`src/rtl/carregador_de_instrucoes_pkg.sv`:
```
// ============================================================================
// Module      : carregador_de_instrucoes_pkg
// Description : Shared constants and state encodings for the program loader.
// Revision    : 1.0
// ============================================================================
`default_nettype none

package carregador_de_instrucoes_pkg;

  // Shared with the processor's instruction memory depth
  localparam int c_NUM_PALAVRAS = 64;

  localparam logic [7:0] c_BYTE_SYNC = 8'hA5;

  localparam logic [2:0] c_ESPERA_SYNC  = 3'd0;
  localparam logic [2:0] c_LE_CONTAGEM  = 3'd1;
  localparam logic [2:0] c_LE_DADOS     = 3'd2;
  localparam logic [2:0] c_ESCREVE      = 3'd3;
  localparam logic [2:0] c_LE_CHECKSUM  = 3'd4;
  localparam logic [2:0] c_CONCLUIDO    = 3'd5;
  localparam logic [2:0] c_ERRO         = 3'd6;

endpackage

`default_nettype wire

```
`src/rtl/carregador_de_instrucoes_montador.sv`:
```
// ============================================================================
// Module      : montador_de_palavra
// Description : Little-endian 4-byte word assembler with end-of-word strobe.
// Revision    : 1.0
// ============================================================================
`default_nettype none

module montador_de_palavra (
  input  logic        clk,
  input  logic        rst,
  input  logic        limpar_i,
  input  logic        byte_en_i,
  input  logic [7:0]  byte_i,
  output logic [31:0] palavra_o,
  output logic        word_pronto_o
);

  logic [31:0] palavra_q;
  logic [1:0]  cnt_q;

  // First byte of the group shifts down to bits [7:0] after four shifts
  always_ff @(posedge clk or posedge rst) begin
    if (rst) begin
      palavra_q <= 32'd0;
      cnt_q     <= 2'd0;
    end else if (limpar_i) begin
      palavra_q <= 32'd0;
      cnt_q     <= 2'd0;
    end else if (byte_en_i) begin
      palavra_q <= {byte_i, palavra_q[31:8]};
      cnt_q     <= cnt_q + 2'd1;
    end
  end

  assign palavra_o     = palavra_q;
  assign word_pronto_o = byte_en_i && (cnt_q == 2'd3);

endmodule

`default_nettype wire

```
`src/rtl/carregador_de_instrucoes.sv`:
```
// ============================================================================
// Module      : carregador_de_instrucoes
// Description : Framed byte-serial loader filling instruction memory; holds
//               the core in reset until a checksum-verified load completes.
// Revision    : 1.0
// ============================================================================
`default_nettype none

module carregador_de_instrucoes
  import carregador_de_instrucoes_pkg::*;
#(
  parameter int NUM_PALAVRAS = c_NUM_PALAVRAS,
  parameter int LARGURA_END  = 6
) (
  input  logic                   clk,
  input  logic                   rst,
  input  logic [7:0]             byte_in,
  input  logic                   byte_valido,
  output logic                   byte_pronto,
  output logic                   mem_we,
  output logic [LARGURA_END-1:0] mem_end,
  output logic [31:0]            mem_dado,
  output logic                   cpu_rst,
  output logic                   concluido,
  output logic                   erro
);

  localparam logic [8:0] c_MAX_PALAVRAS = 9'(NUM_PALAVRAS);

  logic [2:0]             state_q, state_d;
  logic [7:0]             n_q, idx_q, chk_q;
  logic [LARGURA_END-1:0] end_q;
  logic [31:0]            dado_q;

  logic        w_aceita, w_conta_invalida, w_ultima;
  logic        w_carrega, w_byte_dado, w_word_pronto;
  logic [31:0] w_palavra;

  assign w_aceita         = byte_valido && byte_pronto;
  assign w_conta_invalida = (byte_in == 8'd0) || ({1'b0, byte_in} > c_MAX_PALAVRAS);
  assign w_ultima         = (idx_q + 8'd1) == n_q;
  assign w_carrega        = w_aceita && (state_q == c_LE_CONTAGEM) && !w_conta_invalida;
  assign w_byte_dado      = w_aceita && (state_q == c_LE_DADOS);

  montador_de_palavra u_montador (
    .clk           (clk),
    .rst           (rst),
    .limpar_i      (w_carrega),
    .byte_en_i     (w_byte_dado),
    .byte_i        (byte_in),
    .palavra_o     (w_palavra),
    .word_pronto_o (w_word_pronto)
  );

  always_ff @(posedge clk or posedge rst) begin
    if (rst) state_q <= c_ESPERA_SYNC;
    else     state_q <= state_d;
  end

  always_comb begin
    state_d = state_q;
    case (state_q)
      c_ESPERA_SYNC: if (w_aceita && byte_in == c_BYTE_SYNC) state_d = c_LE_CONTAGEM;
      c_LE_CONTAGEM: if (w_aceita) state_d = w_conta_invalida ? c_ERRO : c_LE_DADOS;
      c_LE_DADOS:    if (w_word_pronto) state_d = c_ESCREVE;
      c_ESCREVE:     state_d = w_ultima ? c_LE_CHECKSUM : c_LE_DADOS;
      c_LE_CHECKSUM: if (w_aceita) state_d = (byte_in == chk_q) ? c_CONCLUIDO : c_ERRO;
      c_CONCLUIDO:   state_d = c_CONCLUIDO;
      c_ERRO:        state_d = c_ERRO;
      default:       state_d = c_ERRO;
    endcase
  end

  always_comb begin
    byte_pronto = 1'b0;
    mem_we      = 1'b0;
    cpu_rst     = 1'b1;
    concluido   = 1'b0;
    erro        = 1'b0;
    case (state_q)
      c_ESPERA_SYNC, c_LE_CONTAGEM, c_LE_DADOS, c_LE_CHECKSUM: byte_pronto = 1'b1;
      c_ESCREVE:   mem_we = 1'b1;
      c_CONCLUIDO: begin
        concluido = 1'b1;
        cpu_rst   = 1'b0;
      end
      c_ERRO:      erro = 1'b1;
      default:     ;
    endcase
  end

  // Address/data track the live values during ESCREVE and hold them afterwards
  assign mem_end  = (state_q == c_ESCREVE) ? LARGURA_END'(idx_q) : end_q;
  assign mem_dado = (state_q == c_ESCREVE) ? w_palavra : dado_q;

  always_ff @(posedge clk or posedge rst) begin
    if (rst) begin
      n_q    <= 8'd0;
      idx_q  <= 8'd0;
      chk_q  <= 8'd0;
      end_q  <= '0;
      dado_q <= 32'd0;
    end else begin
      if (w_carrega) begin
        n_q   <= byte_in;
        idx_q <= 8'd0;
        chk_q <= 8'd0;
      end
      if (w_byte_dado) chk_q <= chk_q ^ byte_in;
      if (state_q == c_ESCREVE) begin
        idx_q  <= idx_q + 8'd1;
        end_q  <= LARGURA_END'(idx_q);
        dado_q <= w_palavra;
      end
    end
  end

endmodule

`default_nettype wire

```
`config.mk`:
```
export PLATFORM = asap7
export DESIGN_NAME = carregador_de_instrucoes
export DESIGN_NICKNAME = d
export VERILOG_FILES = /design/src/rtl/carregador_de_instrucoes_pkg.sv /design/src/rtl/carregador_de_instrucoes_montador.sv /design/src/rtl/carregador_de_instrucoes.sv
export SDC_FILE = /design/constraint.sdc
export NUM_CORES = 1
export LEC_CHECK = 0
export BUFFER_PORTS_ARGS = -buffer_cell BUFx2_ASAP7_75t_R
export CORE_ASPECT_RATIO = 1.75
export CORE_MARGIN = 1.2
export CORE_UTILIZATION = 59
export CORNER = BC
export DETAILED_ROUTE_END_ITERATION = 10
export GPL_TIMING_DRIVEN = 0
export PLACE_DENSITY_LB_ADDON = 0.3
export SYNTH_ARGS = -nofsm -noshare
export SYNTH_HDL_FRONTEND = slang
export SYNTH_SLANG_ARGS = --single-unit
```
`constraint.sdc`:
```
# times in ps, capacitances in fF
create_clock -name clk -period 280 [get_ports clk]
set_input_delay 56 -clock clk [delete_from_list [all_inputs] [get_ports clk]]
set_output_delay 56 -clock clk [all_outputs]
set_load 3 [all_outputs]
```
==> results.txt <==
----------------------------------------------------
[Floorplanning]
  DIE HEIGHT ... 16.9 um
  Placeable Area ... between 100 and 150 um^2
  Standard-cell rows ... between 50 and 60
  Die Footprint ... 182 um^2
  I/O Pins ... 54
  Initial Util ... between 60% and 70%
  Overall die width ... 10.7 um

[Power]
  Combinational fraction of design power ... ~8.2%
  Clock network fraction of total power ... 44.2%
  Sequential fraction of design power ... 47.6%
  Internal ... about 0.48 mW
  Maximum VDD drop ... 2.81 mV
  Fraction of power spent switching nets ... 33.8%
  Areal power density over the cells ... 8390 nW/um^2
  Leakage ... 46.1 nW
  Net switching power of the design ... 0.245 mW

[Timing]
  Final setup skew ... 4.19 ps
  Least-Margin Pin Slew ... 64.6 ps
  Total count of hold-check failures in the final report ... 0
  Ratio of final minimum period to clock period ... 96.7%
  Unrepaired setup endpoints after global routing ... false
  Max Transition Viols Final ... 0
  Final Setup Violations ... 0
  Tightest slew margin relative to the limit ... 79.8%
  Timing-limited maximum frequency ... 3690 MHz
  Time the final worst path needs with I/O delays and setup ... 271 ps
  Final sum of negative setup slack ... 0 ps

[Finish]
  Non-Filler Instances ... 739
  Number of fillers in the final layout ... 582
  Area added between synthesis and finish ... 21.1%
  Diode insertion count for antenna repair ... 0
  Share of layout cells above drive strength 1 ... 33.8%
  Number of nets in the layout ... ~640

[Placement]
  Post-DP HPWL ... 1080 um
  Routability congestion estimate from global placement ... around 0.56
  Post-Place Cells ... a little over 700
  Number of input and output port buffers inserted ... 48

[Drt]
  Antenna Violating Nets Remaining ... 0
  TritonRoute pass-1 iters ... 4
  Number of DRC violations after detailed routing ... 0
  Total M4 wirelength after detailed routing ... 133 um
  Number of vias in the routed layout ... about 4800
  Post-detailed-routing wire length ... ~1400 um
  DR vias/cell ... 6.56
  Number of design-rule violations left by the first detailed-router iteration ... 215
  WL per Instance ... 1.93 um
  Length of routed M3 wiring ... 838 um
  Wire length on M2 ... 426 um

[Worst hold path]
  Min-Delay Path Class ... primary input to asynchronous set/reset pin

[Yosys]
  Avg Inst Size Synth ... 0.154 um^2
  Synthesis-stage register bit count ... slightly below 100
  FFs w/ async S/R, synth ... between 90% and 100%
  Leading post-synthesis cells by cell area ... DFFASRHQNx1 (53%), NAND2x1 (8.1%), OA21x2 (5.6%)
  Synth unique cells ... 32
  Commonest register cell after synthesis ... DFFASRHQNx1
  Yosys top cell area share ... 52.6%
  Sequential fraction of the synthesis area ... 52.6%
  Mapped cell area ... approximately 70 um^2
  Gate count after technology mapping ... 463
  Cell type contributing the most total cell area after synthesis ... DFFASRHQNx1
  Warnings from Yosys ... 1

[Clock tree]
  CTS root buffer ... BUFx4
  CTS tree ... done
  H-tree lvl count ... 3
  Worst-skew pair later-pin latency ... roughly 51 ps
  Sinks on Clock Net ... 99
  CTS buffer count ... 9
  Buffer depth of the longest clock path ... 2
  Worst-path clk slew ... 23 ps

[Worst setup path]
  WS Path Type ... flip-flop to primary output
  Worst EP arrival ... about 210 ps
  Crit path max fanout ... 10
  Startpoint kind of the worst setup timing path ... flip-flop
  Crit. End Element ... primary output
  Required time of the critical path ... 224 ps

[Status]
  Run status ... complete, no violations

[Global routing]
  Number of global-route vias before repair ... between 4000 and 5000
  Wire length of the first global-routing pass ... about 2300 um
  Largest net degree at the start of global routing ... 47
  Total track usage ... 9.96%
  Grt total ovfl ... 0

[Job]
  Max-cap violations ... 0

----------------------------------------------------
-- sequential cells by signal, indices dropped and copies added, names as in the netlist --
signal / flops
state_q: 3
u_montador.palavra_o: 32
idx_q: 8
u_montador.cnt_q: 2
dado_q: 32
chk_q: 8
end_q: 6
n_q: 8
-- logic make-up after synthesis --
| group | synth area share [%] |
|---|---|
| simple gates | 15.9 |
| fa+ha+maj | 0.184 |
| flops | 52.6 |
| compound gates | 19.6 |
| xor+xnor | 4.52 |
| other cells | 0.0613 |
| buf+inv | 7.09 |
-- synth_stat cells (3+ instances only) --
master,n
AND2x2,4
AND3x1,26
AND4x1,3
AO21x1,26
AO32x1,3
AOI21x1,16
BUFx2,34
DFFASRHQNx1,99
INVx1,49
NAND2x1,66
NOR2x1,5
OA211x2,31
OA21x2,39
OAI21x1,15
OR3x1,6
OR4x1,3
XNOR2x2,19
-- per-stage QoR --
step           util [%]  setup WS, ps  total power [mW]  cell area, um^2  hold WS [ps]
6_report           73.1          9.17             0.725             86.4          12.3
5_1_grt            73.1         0.930             0.747             86.4          9.54
4_1_cts            72.7         0.901             0.726             86.0          11.3
3_5_place_dp       70.1          8.54             0.414             82.9          37.4
3_3_place_gp       69.6         -15.0             0.411             82.2          37.4
2_1_floorplan         -          42.4             0.403             75.6          37.1
-- power by group through the flow --
stage          sequential [mW]  clock (mW)  combinational, mW
2_1_floorplan            0.356           0             0.0466
3_3_place_gp             0.358           0             0.0535
3_5_place_dp             0.356           0             0.0584
4_1_cts                  0.345       0.322             0.0585
5_1_grt                  0.345       0.339             0.0629
6_report                 0.345       0.321             0.0596
-- worst paths after layout --
path                             from                  endpoint  slack, ps  cells past startpoint
max                        state_q[1]              mem_dado[30]          9                      7
min                               rst                 dado_q[2]         12                      2
max reg2reg                  idx_q[0]                state_q[2]         38                      6
min reg2reg                dado_q[30]                dado_q[30]         38                      1
max in group asynchronous         rst   u_montador.palavra_o[4]        171                      4
min in group clk           byte_in[7]  u_montador.palavra_o[31]         25                      2
-- cells in the final DEF, fill, tap and decap left out, types with 4 or more instances in the layout --
cell and instances:
AND3x1 26, OAI21x1 15, OA21x2 39, AOI21x1 16
AO21x1 26, BUFx3 10, TIEHIx1 99, BUFx6f 7
OA211x2 31, AND2x2 4, DFFASRHQNx1 99, NAND2x1 65
NOR2x1 4, BUFx2 72, INVx1 48, XNOR2x2 19
OR3x1 6, BUFx4 9
-- timing repair --
item,4_1_cts,5_1_grt
hold endpoints to repair,0,0
setup endpoints to repair,38,34
setup buffers,4,2
pin swaps,2,0
gates resized for setup,12,8
hold buffers,0,0
-- layer usage --
| layer | part of all wire (%) | global-route usage, % | vias to the layer above |
|---|---|---|---|
| M1 | - | - | 1766 |
| M2 | 30 | 19.3 | 2713 |
| M3 | 59 | 23.7 | 333 |
| M4 | 9.3 | 2.44 | 36 |
| M5 | 1.8 | 2.45 | 0 |
| M6 | 0 | 0 | 0 |
| M7 | 0 | 0 | - |
-- final cells by class --
type | count | area [um^2] | share of cell area (%)
plain buffers | 37 | 3.30 | 3.81
clock buffers | 10 | 1.15 | 1.33
clock inverters | 6 | 1.27 | 1.47
inverters | 50 | 2.22 | 2.56
multi-input cells | 276 | 28.8 | 33.4
flip-flops and latches | 99 | 37.5 | 43.4
well taps | 106 | 3.09 | 3.58
tie cells | 99 | 4.33 | 5.01
repair buffers | 56 | 4.72 | 5.46
-- critical path, stage by stage, from the launching register on --
cell and delay [ps]:
DFFASRHQNx1 46, BUFx6f 19, NOR2x2 11, BUFx3 16, BUFx3 20, AND3x1 23
AOI21x1 9, BUFx2 19
(Power assumes the default switching activity.)
